--- config.mk ---
export PLATFORM = ihp-sg13g2
export DESIGN_NAME = cam_line_packer
export DESIGN_NICKNAME = d
export VERILOG_FILES = /design/src/rtl/cam_line_packer.sv
export SDC_FILE = /design/constraint.sdc
export NUM_CORES = 1
export LEC_CHECK = 0
export BUFFER_PORTS_ARGS = -buffer_cell sg13g2_buf_2
export CORE_MARGIN = 20
export CORE_UTILIZATION = 55
export CTS_CLUSTER_DIAMETER = 100
export DETAILED_ROUTE_END_ITERATION = 8
export GPL_TIMING_DRIVEN = 1
export HOLD_SLACK_MARGIN = 0.02
export PLACE_DENSITY = 0.95
export SYNTH_ARGS = -nofsm -noshare
export SYNTH_HDL_FRONTEND = slang
export SYNTH_SLANG_ARGS = --single-unit
--- constraint.sdc ---
create_clock -name clk_clk -period 2.45 [get_ports clk_clk]
set_input_delay 0.49 -clock clk_clk [delete_from_list [all_inputs] [get_ports clk_clk]]
set_output_delay 0.49 -clock clk_clk [all_outputs]
set_load 0.1 [all_outputs]
--- src/rtl/cam_line_packer.sv ---
// ============================================================================
// Module      : cam_line_packer
// Description : Packs a 16-bit pixel stream four pixels per 64-bit word and
//               writes each line to one of four line-buffer banks in rotation.
//               Optional macro CAM_PACKER_PARTIAL_FLUSH_EN writes the trailing
//               partial word of a line.
// Revision    : 1.0 - initial release
// ============================================================================
`default_nettype none

module cam_line_packer #(
    parameter int MAX_WORDS = 1024
) (
    input  logic        clk_clk,
    input  logic        reset_reset,
    input  logic        pix_valid,
    input  logic [15:0] pix_data,
    input  logic        pix_sol,
    input  logic        pix_eol,
    input  logic        pix_sof,
    output logic [9:0]  mem_data_0_address,
    output logic        mem_data_0_chipselect,
    output logic        mem_data_0_write,
    output logic        mem_data_0_clken,
    output logic [63:0] mem_data_0_writedata,
    output logic [7:0]  mem_data_0_byteenable,
    output logic [9:0]  mem_data_1_address,
    output logic        mem_data_1_chipselect,
    output logic        mem_data_1_write,
    output logic        mem_data_1_clken,
    output logic [63:0] mem_data_1_writedata,
    output logic [7:0]  mem_data_1_byteenable,
    output logic [9:0]  mem_data_2_address,
    output logic        mem_data_2_chipselect,
    output logic        mem_data_2_write,
    output logic        mem_data_2_clken,
    output logic [63:0] mem_data_2_writedata,
    output logic [7:0]  mem_data_2_byteenable,
    output logic [9:0]  mem_data_3_address,
    output logic        mem_data_3_chipselect,
    output logic        mem_data_3_write,
    output logic        mem_data_3_clken,
    output logic [63:0] mem_data_3_writedata,
    output logic [7:0]  mem_data_3_byteenable,
    output logic        line_done,
    output logic [1:0]  line_bank,
    output logic [10:0] line_words,
    output logic        frame_start,
    output logic        overflow
);

    localparam logic [0:0]  c_IDLE      = 1'b0;
    localparam logic [0:0]  c_ACTIVE    = 1'b1;
    localparam logic [10:0] c_MAX_WORDS = 11'(MAX_WORDS);
`ifdef CAM_PACKER_PARTIAL_FLUSH_EN
    localparam logic        c_FLUSH     = 1'b1;
`else
    localparam logic        c_FLUSH     = 1'b0;
`endif

    logic [0:0]  r_state;
    logic [1:0]  r_lane;
    logic [47:0] r_pack;
    logic [10:0] r_word_idx;
    logic [1:0]  r_line_cnt;
    logic [3:0]  r_cs;
    logic [9:0]  r_addr;
    logic [63:0] r_wdata;
    logic [7:0]  r_be;
    logic        r_clken;
    logic        r_line_done;
    logic [1:0]  r_line_bank;
    logic [10:0] r_line_words;
    logic        r_frame_start;
    logic        r_overflow;

    logic [63:0] w_word;
    logic [7:0]  w_be;
    logic [1:0]  w_new_bank;
    logic        w_store;
    logic        w_wr;
    logic [10:0] w_done_words;

    // Lanes above the current one are zero, so a flushed partial word is clean.
    always_comb begin
        w_word = '0;
        w_be   = '0;
        case (r_lane)
            2'd0:    begin w_word = {48'h0, pix_data};                w_be = 8'h03; end
            2'd1:    begin w_word = {32'h0, pix_data, r_pack[15:0]};  w_be = 8'h0F; end
            2'd2:    begin w_word = {16'h0, pix_data, r_pack[31:0]};  w_be = 8'h3F; end
            default: begin w_word = {pix_data, r_pack[47:0]};         w_be = 8'hFF; end
        endcase
    end

    assign w_new_bank   = pix_sof ? 2'd0 :
                          (r_state == c_ACTIVE) ? 2'(r_line_cnt + 2'd1) : r_line_cnt;
    assign w_store      = (r_word_idx < c_MAX_WORDS);
    assign w_wr         = (r_lane == 2'd3) || (pix_eol && c_FLUSH);
    assign w_done_words = (w_store && w_wr) ? 11'(r_word_idx + 11'd1) : r_word_idx;

    always_ff @(posedge clk_clk) begin
        r_cs          <= '0;
        r_line_done   <= 1'b0;
        r_frame_start <= 1'b0;
        if (reset_reset) begin
            r_state      <= c_IDLE;
            r_lane       <= '0;
            r_pack       <= '0;
            r_word_idx   <= '0;
            r_line_cnt   <= '0;
            r_addr       <= '0;
            r_wdata      <= '0;
            r_be         <= '0;
            r_clken      <= 1'b0;
            r_line_bank  <= '0;
            r_line_words <= '0;
            r_overflow   <= 1'b0;
        end else begin
            r_clken <= 1'b1;
            if (pix_valid && pix_sol) begin
                // An open line is closed implicitly; its partial word is dropped.
                if (r_state == c_ACTIVE) begin
                    r_line_done  <= 1'b1;
                    r_line_bank  <= r_line_cnt;
                    r_line_words <= r_word_idx;
                end
                if (pix_sof) begin
                    r_overflow    <= 1'b0;
                    r_frame_start <= 1'b1;
                end
                r_line_cnt    <= w_new_bank;
                r_word_idx    <= '0;
                r_pack[15:0]  <= pix_data;
                if (pix_eol) begin
                    r_state     <= c_IDLE;
                    r_lane      <= '0;
                    r_line_done <= 1'b1;
                    r_line_bank <= w_new_bank;
                    r_line_cnt  <= 2'(w_new_bank + 2'd1);
                    if (c_FLUSH) begin
                        r_cs         <= 4'b0001 << w_new_bank;
                        r_addr       <= '0;
                        r_wdata      <= {48'h0, pix_data};
                        r_be         <= 8'h03;
                        r_line_words <= 11'd1;
                    end else begin
                        r_line_words <= '0;
                    end
                end else begin
                    r_state <= c_ACTIVE;
                    r_lane  <= 2'd1;
                end
            end else if (pix_valid && (r_state == c_ACTIVE)) begin
                if (!w_store) begin
                    r_overflow <= 1'b1;
                end else begin
                    case (r_lane)
                        2'd0:    r_pack[15:0]  <= pix_data;
                        2'd1:    r_pack[31:16] <= pix_data;
                        2'd2:    r_pack[47:32] <= pix_data;
                        default: ;
                    endcase
                    if (w_wr) begin
                        r_cs       <= 4'b0001 << r_line_cnt;
                        r_addr     <= r_word_idx[9:0];
                        r_wdata    <= w_word;
                        r_be       <= w_be;
                        r_word_idx <= 11'(r_word_idx + 11'd1);
                    end
                    r_lane <= 2'(r_lane + 2'd1);
                end
                if (pix_eol) begin
                    r_state      <= c_IDLE;
                    r_lane       <= '0;
                    r_line_done  <= 1'b1;
                    r_line_bank  <= r_line_cnt;
                    r_line_words <= w_done_words;
                    r_line_cnt   <= 2'(r_line_cnt + 2'd1);
                end
            end
        end
    end

    assign mem_data_0_address    = r_addr;
    assign mem_data_1_address    = r_addr;
    assign mem_data_2_address    = r_addr;
    assign mem_data_3_address    = r_addr;
    assign mem_data_0_chipselect = r_cs[0];
    assign mem_data_1_chipselect = r_cs[1];
    assign mem_data_2_chipselect = r_cs[2];
    assign mem_data_3_chipselect = r_cs[3];
    assign mem_data_0_write      = r_cs[0];
    assign mem_data_1_write      = r_cs[1];
    assign mem_data_2_write      = r_cs[2];
    assign mem_data_3_write      = r_cs[3];
    assign mem_data_0_clken      = r_clken;
    assign mem_data_1_clken      = r_clken;
    assign mem_data_2_clken      = r_clken;
    assign mem_data_3_clken      = r_clken;
    assign mem_data_0_writedata  = r_wdata;
    assign mem_data_1_writedata  = r_wdata;
    assign mem_data_2_writedata  = r_wdata;
    assign mem_data_3_writedata  = r_wdata;
    assign mem_data_0_byteenable = r_be;
    assign mem_data_1_byteenable = r_be;
    assign mem_data_2_byteenable = r_be;
    assign mem_data_3_byteenable = r_be;
    assign line_done             = r_line_done;
    assign line_bank             = r_line_bank;
    assign line_words            = r_line_words;
    assign frame_start           = r_frame_start;
    assign overflow              = r_overflow;

endmodule

`default_nettype wire

==> results by group, run 1 <==
Outcome
  – Status: complete, but fails checks
  – Failing checks: max-fanout violations

Route
  – Metal2 WL: 21.17 mm
  – 1st-iter DRT viols: 458
  – Total number of vias: roughly 7700
  – DR top layer: Metal5
  – Antenna-violating nets left: 0
  – Avg Vias per Cell: 5.450
  – Metal3 routed WL: between 15 and 20 mm
  – Routed length per instance: between 20 and 30 µm
  – Routed wl Metal4: approximately 1.6 mm
  – DRC: 0
  – Drt pass-1 iters: 5
  – Routed WL: a little under 40 mm

Setup path
  – Reg2reg end: mem_data_0_writedata[43]$_SDFFE_PP0P_
  – Crit end category: flip-flop
  – Crit start category: flip-flop
  – Worst Setup EP: mem_data_0_writedata[43]$_SDFFE_PP0P_
  – CP Max Fanout: 8
  – Worst setup path class: reg2reg
  – R2R Path Start: r_lane[1]$_SDFFE_PP0P_
  – Crit path arrival time: 2.09 ns
  – R2R depth: 6
  – Setup slack, reg-to-reg: 0.60 ns
  – Worst EP required: roughly 2.7 ns
  – CP startpoint: r_lane[1]$_SDFFE_PP0P_

Power
  – Peak VDD IR: 0.007108 V
  – Power Density: roughly 340 nW/µm²
  – Int Power: about 5.6 mW
  – Clock group share of total power: 0.419
  – Switch share: 0.1604
  – P_leak: roughly 670 nW
  – Comb pwr share: 0.037
  – Seq pwr share: 0.544
  – Final Power: between 6 and 7 mW
  – Net Sw Power: roughly 1.1 mW

Synth
  – Compound-Gate Fraction of Synth Area: 0.09924
  – Cell area after synthesis: roughly 16000 µm²
  – Synth Flop Type: dfrbpq_1
  – Yosys reg bits: approximately 160
  – Largest family of logic cells by synthesized area: buffers and inverters
  – Xor/xnor share of the synthesized area: 0.01102
  – Mux contribution to synthesized area: 0.04360
  – Top post-synthesis cells by area: dfrbpq_1 (50%), buf_1 (13%), nand2_1 (8.6%)
  – Synth area leader: dfrbpq_1
  – Sequential element share of the synthesized area: 0.5050
  – Post-Syn Instances: between 1000 and 1500
  – Most frequent cells after synthesis: buf_1 (289), nand2_1 (187), dfrbpq_1 (163)
  – Fraction of the mapped netlist area in simple logic gates: 0.1668
  – Warnings from Yosys: 1
  – Most instantiated library cell after synthesis: buf_1
  – Post-synth top area share: 0.5050
  – Syn_area_per_cell: between 10 and 15 µm²
  – Post-synthesis cell type count: 33

Flow run
  – Max cap viols: 0

CTS
  – Sinks on the clock net: about 160
  – Num CTS Buffers: 49
  – Clock-pin slew on the worst setup and hold paths: ~0.03 ns
  – Root Driver: buf_8
  – Clock latency on the worst-skew pair: roughly 0.37 ns
  – # resized after CTS: 0
  – CTS tree: built
  – Clock Tree Buf Depth: 3
  – Hold_buf cts: 0
  – Post CTS Setup Buffer Count: 0
  – H-tree levels: 5

Global route
  – Total track usage: 0.1157
  – Initial antenna violation count: 0
  – Global-route wire length before repair: 57.55 mm
  – Vias in the first global route: 7371
  – Congestion Overflow GR: 0
  – Largest net degree at the start of global routing: 17

STA
  – Min cycle time layout: 1.850 ns
  – TNS Setup: 0 ns
  – Worst Skew: around 0.010 ns
  – Final hold violation count: 0
  – Worst hold slack: roughly 0.29 ns
  – RSZ-0062 raised after global routing: no
  – Final period util: 0.7552
  – Worst-margin pin slew: about 0.45 ns
  – Fmax: ~540 MHz
  – Slew headroom: 0.8193
  – Final Slew Violations: 0
  – Final Setup Violations: 0
  – Pins over their fanout limit: 1

Placement
  – Detailed placement HPWL: 30.94 mm
  – Port buffer count: 377
  – RD Place Congestion: between 0.6 and 0.7

Cells and area
  – Share of layout cells above drive strength 1: 0.3068
  – Layout area overhead: 26.09%
  – Final #Nets: 1429
  – Final core utilization: 0.7095
  – Diodes inserted: 0

Die
  – Initial Util: 0.5627
  – Die Ht: 209.6 µm
  – Tap cell count: 0
  – Die area: around 44000 µm²
  – Core Rows: 44
  – I/O pin count: roughly 380
  – Chip Width: 209.6 µm
  – Core area: approximately 28000 µm²

Hold path
  – Hold/Removal Path Class: reg2reg
worst max-delay path, cell delays in order (launching register included):
cell and delay (ns):
dfrbpq_1 0.27, nand3b_1 0.35, nor3_2 0.30, buf_1 0.25
buf_1 0.25, mux2_1 0.23, nor2_1 0.07
worst min path at each step:
stage	start	end	cells after the start
after global placement	line_words[6]$_SDFFE_PP0P_	line_words[6]$_SDFFE_PP0P_	2
after global routing	mem_data_0_byteenable[5]$_SDFFE_PP0P_	mem_data_0_byteenable[5]$_SDFFE_PP0P_	2
after floorplan	r_pack[0]$_SDFFE_PP0P_	mem_data_0_writedata[0]$_SDFFE_PP0P_	2
after CTS	r_pack[30]$_SDFFE_PP0P_	mem_data_0_writedata[30]$_SDFFE_PP0P_	2
final	mem_data_0_byteenable[5]$_SDFFE_PP0P_	mem_data_0_byteenable[5]$_SDFFE_PP0P_	2
after detailed placement	mem_data_0_byteenable[5]$_SDFFE_PP0P_	mem_data_0_byteenable[5]$_SDFFE_PP0P_	2
cells by family (layout without fill, tap and decap cells):
logic type,count (synthesis),count (layout)
AOI/OAI and AO/OA,169,169
buffers and inverters,358,540
xor gates and xnor gates,12,12
and+or+nand+nor,323,323
DFF,163,163
other,1,163
muxes,38,38
sequential cells by signal, indices dropped and copies added (netlist names):
register	flops
frame_start	1
line_bank	2
line_done	1
line_words	11
mem_data_0_address	10
mem_data_0_byteenable	4
mem_data_0_clken	1
mem_data_0_writedata	64
overflow	1
r_cs	4
r_lane	2
r_line_cnt	2
r_pack	48
r_state	1
r_word_idx	11
layer usage:
metal,track usage,vias to the layer above
Metal5,0,-
Metal4,0.001005,6
Metal3,0.1718,292
Metal2,0.3053,3534
Metal1,-,3842
power by group through the flow:
stage               Clock [mW]  Combinational [mW]  Sequential, mW
CTS                       2.84               0.239            3.66
floorplan                    0               0.134            3.72
detailed placement           0               0.236            3.69
global placement             0               0.232            3.69
finish                    2.82               0.247            3.66
global route              2.97               0.267            3.66
per-stage QoR:
stage	cell area (µm²)	setup WS (ns)	instances
after floorplan	16990	1.044	1226
after global placement	18420	0.6270	1356
after detailed placement	18420	0.5313	1356
after CTS	19940	0.6366	1408
after global routing	19940	0.4830	1408
final	19940	0.5997	1408
cells in the final DEF, fill, tap and decap left out, types with 9 or more instances in the layout:
master / count
nand3_1: 9
and2_1: 21
mux2_1: 38
nand2_1: 187
a21oi_1: 132
dfrbpq_1: 163
buf_1: 81
o21ai_1: 26
nor4_1: 9
buf_16: 16
inv_1: 31
buf_2: 379
xnor2_1: 11
nor2_1: 37
tiehi: 163
nand2b_1: 21
buf_8: 33
nor3_1: 12
cell type report:
class	instances	area, µm²
clock inverter	3	16.33
tie	163	1183
fill	1218	8163
clock buffer	49	1504
timing repair buffer	460	4026
sequential	163	7985
multi-input combinational	542	5071
inverter	28	152.4
(Power assumes the default switching activity.)
==> run 2, diff against run 1 <==
--- a/config.mk
+++ b/config.mk
@@ -7,12 +7,12 @@
 export LEC_CHECK = 0
 export BUFFER_PORTS_ARGS = -buffer_cell sg13g2_buf_2
 export CORE_MARGIN = 20
-export CORE_UTILIZATION = 55
+export CORE_UTILIZATION = 46
 export CTS_CLUSTER_DIAMETER = 100
 export DETAILED_ROUTE_END_ITERATION = 8
 export GPL_TIMING_DRIVEN = 1
 export HOLD_SLACK_MARGIN = 0.02
-export PLACE_DENSITY = 0.95
+export PLACE_DENSITY = 0.86
 export SYNTH_ARGS = -nofsm -noshare
 export SYNTH_HDL_FRONTEND = slang
 export SYNTH_SLANG_ARGS = --single-unit
==> constraint.sdc (replaced) <==
create_clock -name clk_clk -period 1.7 [get_ports clk_clk]
set_input_delay 0.34 -clock clk_clk [delete_from_list [all_inputs] [get_ports clk_clk]]
set_output_delay 0.34 -clock clk_clk [all_outputs]
set_load 0.1 [all_outputs]
==> run 2 against run 1 <==
  * The run still ends with max-fanout violations unresolved
  * Clock power up 44%
  * Die area up 16%
  * Final cell count up 1.3%
  * Non-clock buffer count up 18
  * Critical endpoint is now line_words[7]$_SDFFE_PP0P_
==> results by group, run 2 (synthesized netlist as in run 1, its figures left out) <==
Setup path
  – Worst setup path class: reg2reg
  – Cells along the critical path: nand3b_1 -> buf_1 -> buf_1 -> nor4_1 -> mux2_1 -> a21oi_1
  – Most used cell, CP: buf_1
  – Crit end category: flip-flop
  – Critical Path Max Stage Delay: 0.27 ns (-0.08 ns)
  – Crit start category: flip-flop
  – Setup slack, reg-to-reg: 0.26 ns (-0.34 ns)
  – Worst path top cell family by delay: simple AND/OR/NAND/NOR gates
  – Worst EP required: 1.94 ns (-0.75 ns)
  – CP Max Fanout: 8 (unchanged)
  – Buf/Inv on CP: 2 (unchanged)
  – Slowest-stage cell, CP: dfrbpq_1
  – Crit path arrival time: 1.68 ns (-0.41 ns)

Die
  – Die Ht: 225.4 µm (+7.6%)
  – Chip Width: 225.4 µm (+7.6%)
  – Core Rows: 48 (+9.1%)
  – I/O pin count: 378 (unchanged)
  – Tap cell count: 0 (unchanged)
  – Core area: 33530 µm² (+19%)
  – Die area: 50810 µm² (+16%)
  – Initial Util: 0.4716 (-0.09110)

Global route
  – Total track usage: 0.09798 (-0.01769)
  – Global-route wire length before repair: 56.49 mm (-1.8%)
  – Vias in the first global route: 7379 (+0.11%)
  – Initial antenna violation count: 0 (unchanged)
  – Congestion Overflow GR: 0 (unchanged)
  – Largest net degree at the start of global routing: 17 (unchanged)

Cells and area
  – Commonest non-fill, non-tap cell in the layout: buf_2
  – Layout area overhead: 27.55%
  – Multi-input logic area: 5071 µm² (unchanged)
  – Register area: 7985 µm² (unchanged)
  – Non-Filler Instances: 1426 (+1.3%)
  – Post-route cell area: 20170 µm² (+1.2%)
  – Final #Nets: 1447 (+1.3%)
  – Share of layout cells above drive strength 1: 0.3135 (+0.006646)
  – Largest register FFs: 64 (unchanged)
  – Fillcell total: 1739 (+43%)
  – Commonest non-fill, non-tap cells in the layout: buf_2 (389), nand2_1 (187), dfrbpq_1 (163), tiehi (163), a21oi_1 (132)
  – Diodes inserted: 0 (unchanged)
  – Final core utilization: 0.6015 (-0.1080)

STA
  – Final period util: 0.8475 (+0.09224)
  – Fmax: 694.1 MHz (+28%)
  – Setup ws final: 0.2593 ns (-0.3404 ns)
  – Worst-margin pin slew: 0.3938 ns (-0.05936 ns)
  – Final Setup Violations: 0 (unchanged)
  – Worst hold slack: 0.1872 ns (-0.09948 ns)
  – Final hold violation count: 0 (unchanged)
  – Slew headroom: 0.8429 (+0.02367)
  – Worst Skew: 0.007845 ns (-0.002529 ns)
  – Final Slew Violations: 0 (unchanged)
  – Min cycle time layout: 1.441 ns (-0.4096 ns)
  – TNS Setup: 0 ns (unchanged)
  – RSZ-0062 raised after global routing: no
  – Pins over their fanout limit: 1 (unchanged)

Placement
  – Dpl ws: 0.2136 ns (-0.3177 ns)
  – RD Place Congestion: 0.6010 (-7.9%)
  – Port buffer count: 377 (unchanged)
  – Area of placed instances: 18650 µm² (+1.3%)
  – Total placed cells including tap cells: 1374 (+1.3%)
  – Detailed placement HPWL: 31.29 mm (+1.1%)

Outcome
  – Status: complete, but fails checks
  – Failing checks: max-fanout violations

CTS
  – Clock Tree Buf Depth: 3 (unchanged)
  – # resized after CTS: 0 (unchanged)
  – Clock-pin slew on the worst setup and hold paths: 0.03 ns (about the same)
  – Post CTS Setup Buffer Count: 0 (unchanged)
  – CTS tree: built
  – Clock latency on the worst-skew pair: 0.37 ns (about the same)
  – Root Driver: buf_8
  – Hold_buf cts: 0 (unchanged)
  – Sinks on the clock net: 163 (unchanged)
  – Num CTS Buffers: 49 (unchanged)
  – H-tree levels: 5 (unchanged)

Flow run
  – Max cap viols: 0 (unchanged)

Hold path
  – Hold/Removal Path Class: in2reg

Power
  – Power Density: 480.9 nW/µm² (+43%)
  – P_leak: 972.8 nW (+46%)
  – Peak VDD IR: 0.007939 V (+12%)
  – Final Power: 9.699 mW (+44%)

Route
  – Total number of vias: 7398 (-3.6%)
  – Antenna-violating nets left: 0 (unchanged)
  – Routed length per instance: 27.38 µm (-2.7%)
  – Routed wl Metal4: 904 µm (-44%)
  – Avg Vias per Cell: 5.188 (-4.8%)
  – Routed WL: 39.04 mm (-1.5%)
  – 1st-iter DRT viols: 487 (+6.3%)
  – DRC: 0 (unchanged)
  – Metal2 WL: 20.77 mm (-1.9%)
  – Metal3 routed WL: 17.37 mm (+3.3%)
  – Drt pass-1 iters: 4 (-1)
## run 2: final timing paths
kind | start | to | depth (start not counted)
worst max-delay path | r_lane[1]$_SDFFE_PP0P_ | line_words[7]$_SDFFE_PP0P_ | 6
worst min-delay path | pix_sof | frame_start$_SDFF_PP0_ | 2
worst min register to register | r_pack[16]$_SDFFE_PP0P_ | mem_data_0_writedata[16]$_SDFFE_PP0P_ | 2
worst max register to register | r_lane[1]$_SDFFE_PP0P_ | line_words[7]$_SDFFE_PP0P_ | 6
## run 2: cell type report
class / count / share of cell area
Sequential cell: 163 / 0.3959
Multi-Input combinational cell: 542 / 0.2514
Timing Repair Buffer: 478 / 0.2110
Clock buffer: 49 / 0.07458
Tie cell: 163 / 0.05865
Inverter: 28 / 0.007557
Clock inverter: 3 / 0.0008096
## run 2: report_power, final
part / switching [mW] / total (mW) / internal (mW)
Combinational: 0.262 / 0.360 / 0.0979
Clock: 1.27 / 4.07 / 2.79
Sequential: 0.0186 / 5.27 / 5.25
## run 2: metal layers
metal   up-vias  track usage  part of all wire
Metal5        -            0                 0
Metal2     3360       0.2482              0.53
Metal4        0    0.0004303             0.023
Metal3      157       0.1536              0.44
Metal1     3881            -                 -
==> run 3, diff against run 2 <==
==> constraint.sdc (replaced) <==
create_clock -name clk_clk -period 1.3 [get_ports clk_clk]
set_input_delay 0.26 -clock clk_clk [delete_from_list [all_inputs] [get_ports clk_clk]]
set_output_delay 0.26 -clock clk_clk [all_outputs]
set_load 0.1 [all_outputs]
==> run 3 against run 2 <==
  * The run still ends with max-fanout violations unresolved
  * Critical path depth fell by 4
  * Clock skew rose by 0.0039 ns
  * Sequential power up 31%
  * Global-route usage increased by 0.070 points
  * Combinational power is 36% higher
  * Hold slack worse by 0.079 ns
  * Setup slack lost 0.24 ns
  * Die area unchanged
  * Final cell count increased by 2.0%
==> results by group, run 3 (synthesized netlist as in run 1, its figures left out) <==
Global route
  – Vias in the first global route: 7451 (+0.98%)
  – Initial antenna violation count: 0 (unchanged)
  – Congestion Overflow GR: 0 (unchanged)
  – Largest net degree at the start of global routing: 17 (unchanged)
  – Global-route wire length before repair: 57.05 mm (+0.98%)
  – Total track usage: 0.09868 (+0.0006997)

Cells and area
  – Final #Nets: 1475 (+1.9%)
  – Non-Filler Instances: 1454 (+2.0%)
  – Diodes inserted: 0 (unchanged)
  – Share of layout cells above drive strength 1: 0.3191 (+0.005655)
  – Commonest non-fill, non-tap cells in the layout: buf_2 (389), nand2_1 (186), dfrbpq_1 (163), tiehi (163), a21oi_1 (132)
  – Commonest non-fill, non-tap cell in the layout: buf_2
  – Layout area overhead: 29.59%
  – Largest register FFs: 64 (unchanged)
  – Final core utilization: 0.6111 (+0.009632)

STA
  – Pins over their fanout limit: 1 (unchanged)
  – RSZ-0062 raised after global routing: yes
  – Slew headroom: 0.8916 (+0.04871)
  – Fmax: approximately 780 MHz
  – Worst-margin pin slew: 0.2717 ns (-0.1221 ns)
  – Setup ws final: 0.02338 ns (-0.2359 ns)
  – Final period util: 0.9820
  – Final Setup Violations: 0 (unchanged)
  – Final Slew Violations: 0 (unchanged)
  – Worst Skew: 0.01174 ns (+0.003896 ns)
  – Min cycle time layout: 1.277 ns
  – TNS Setup: 0 ns (unchanged)
  – Final hold violation count: 0 (unchanged)

Power
  – Power Density: 619.0 nW/µm² (+29%)
  – Comb pwr share: 0.039 (+0.002)
  – Seq pwr share: 0.543 (about the same)
  – Int Power: 10.66 mW (+31%)
  – Switch share: 0.1593 (-0.0009967)
  – Clock group share of total power: 0.418 (about the same)
  – P_leak: 957.5 nW (-1.6%)
  – Final Power: 12.68 mW (+31%)
  – Peak VDD IR: 0.02582 V (+230%)
  – Net Sw Power: 2.021 mW (+30%)

Route
  – Routed WL: 39.45 mm (+1.1%)
  – DRC: 0 (unchanged)
  – Routed length per instance: 27.13 µm (-0.89%)
  – Avg Vias per Cell: 5.162 (-0.49%)
  – Metal3 routed WL: 16.97 mm (-2.3%)
  – Antenna-violating nets left: 0 (unchanged)
  – Metal2 WL: 21.32 mm (+2.6%)
  – Routed wl Metal4: 1.155 mm (+28%)
  – Total number of vias: 7506 (+1.5%)
  – Drt pass-1 iters: 5 (+1)
  – 1st-iter DRT viols: 459 (-5.7%)

Setup path
  – R2R depth: 7 (+1)
  – Crit path arrival time: 1.02 ns (-0.66 ns)
  – Crit end category: output pin
  – Crit start category: flip-flop
  – R2R Path Start: r_word_idx[10]$_SDFFE_PP0P_
  – Setup slack, reg-to-reg: 0.06 ns (-0.20 ns)
  – Worst Setup EP: mem_data_2_byteenable[3]
  – Worst EP required: 1.04 ns (-0.90 ns)
  – CP startpoint: mem_data_0_byteenable[3]$_SDFFE_PP0P_
  – Worst setup path class: reg2out
  – CP Max Fanout: 7 (-1)
  – Cells along the critical path: buf_1 -> buf_2
  – Reg2reg end: r_word_idx[6]$_SDFFE_PP0P_
  – Critical Path Max Stage Delay: 0.26 ns (about the same)
  – Slowest-stage cell, CP: buf_2

CTS
  – H-tree levels: 5 (unchanged)
  – CTS tree: built
  – Sinks on the clock net: 163 (unchanged)
  – Clock Tree Buf Depth: 3 (unchanged)
  – Root Driver: buf_8
  – Clock latency on the worst-skew pair: 0.38 ns (about the same)
  – Hold_buf cts: 0 (unchanged)
  – Num CTS Buffers: 49 (unchanged)
  – Clock-pin slew on the worst setup and hold paths: 0.03 ns (about the same)

Die
  – Initial Util: 0.4716 (unchanged)
  – Die Ht: 225.4 µm (unchanged)
  – Chip Width: 225.4 µm (unchanged)
  – Core Rows: 48 (unchanged)
  – Tap cell count: 0 (unchanged)
  – Core area: 33530 µm² (unchanged)
  – Die area: 50810 µm² (unchanged)
  – I/O pin count: 378 (unchanged)

Flow run
  – Max cap viols: 0 (unchanged)

Outcome
  – Status: complete, but fails checks
  – Failing checks: max-fanout violations

Placement
  – RD Place Congestion: 0.5993 (-0.28%)
  – Total placed cells including tap cells: 1397 (+1.7%)
  – Dpl ws: -0.06727 ns (-0.2809 ns)
  – Port buffer count: 377 (unchanged)
  – Detailed placement HPWL: 31.99 mm (+2.2%)

Hold path
  – Hold/Removal Path Class: in2reg
[run 3: worst min path at each step]
| stage | from | end | slack, ns | cells after the start |
|---|---|---|---|---|
| final | pix_sof | frame_start$_SDFF_PP0_ | 0.11 | 2 |
| after global routing | pix_data[5] | mem_data_0_writedata[53]$_SDFFE_PP0P_ | 0.08 | 3 |
| after CTS | pix_valid | r_state$_SDFFE_PP0P_ | 0.08 | 2 |
| after detailed placement | mem_data_0_byteenable[6]$_SDFFE_PP0P_ | mem_data_0_byteenable[6]$_SDFFE_PP0P_ | 0.28 | 2 |
| after global placement | r_line_cnt[0]$_SDFFE_PP0P_ | r_cs[0]$_SDFF_PP0_ | 0.28 | 1 |
| after floorplan | r_pack[0]$_SDFFE_PP0P_ | mem_data_0_writedata[0]$_SDFFE_PP0P_ | 0.27 | 2 |
[run 3: metrics by stage]
stage / hold slack (ns) / instance area, µm²
floorplan: 0.2730 / 16990
CTS: 0.08315 / 20390
global placement: 0.2778 / 18860
global route: 0.07525 / 20490
finish: 0.1084 / 20490
detailed placement: 0.2802 / 18870
[run 3: repair_timing]
action                                  in CTS  in global routing
endpoints found under the setup margin       0                 54
gates resized for setup                      0                 15
setup buffers                                0                  5
hold endpoints to repair                     0                  0
[run 3: per-layer routing]
metal / GRT usage / vias up / part of all wire
Metal5: 0 / - / 0.00025
Metal4: 0.002754 / 4 / 0.029
Metal3: 0.1485 / 187 / 0.43
Metal2: 0.2556 / 3382 / 0.54
Metal1: - / 3933 / -
[run 3: layout make-up]
| cell class | instances | area (µm²) |
|---|---|---|
| clock inverters | 3 | 16.33 |
| inverters | 28 | 152.4 |
| repair buffers | 506 | 4576 |
| flip-flops and latches | 163 | 7985 |
| clock buffers | 49 | 1504 |
| fillers | 1723 | 13040 |
| multi-input cells | 542 | 5075 |
| tie cells | 163 | 1183 |
[run 3: power groups by stage]
stage,logic [mW],clock network (mW),registers (mW)
3_5_place_dp,0.472,0,6.95
3_3_place_gp,0.465,0,6.95
5_1_grt,0.535,5.57,6.89
2_1_floorplan,0.252,0,7.02
4_1_cts,0.474,5.35,6.89
6_report,0.490,5.30,6.89
[run 3: worst max-delay path: cells and delay by family (launching register included)]
family,cells,cell delay (ns)
buffers and inverters,2,0.44
DFF,1,0.21
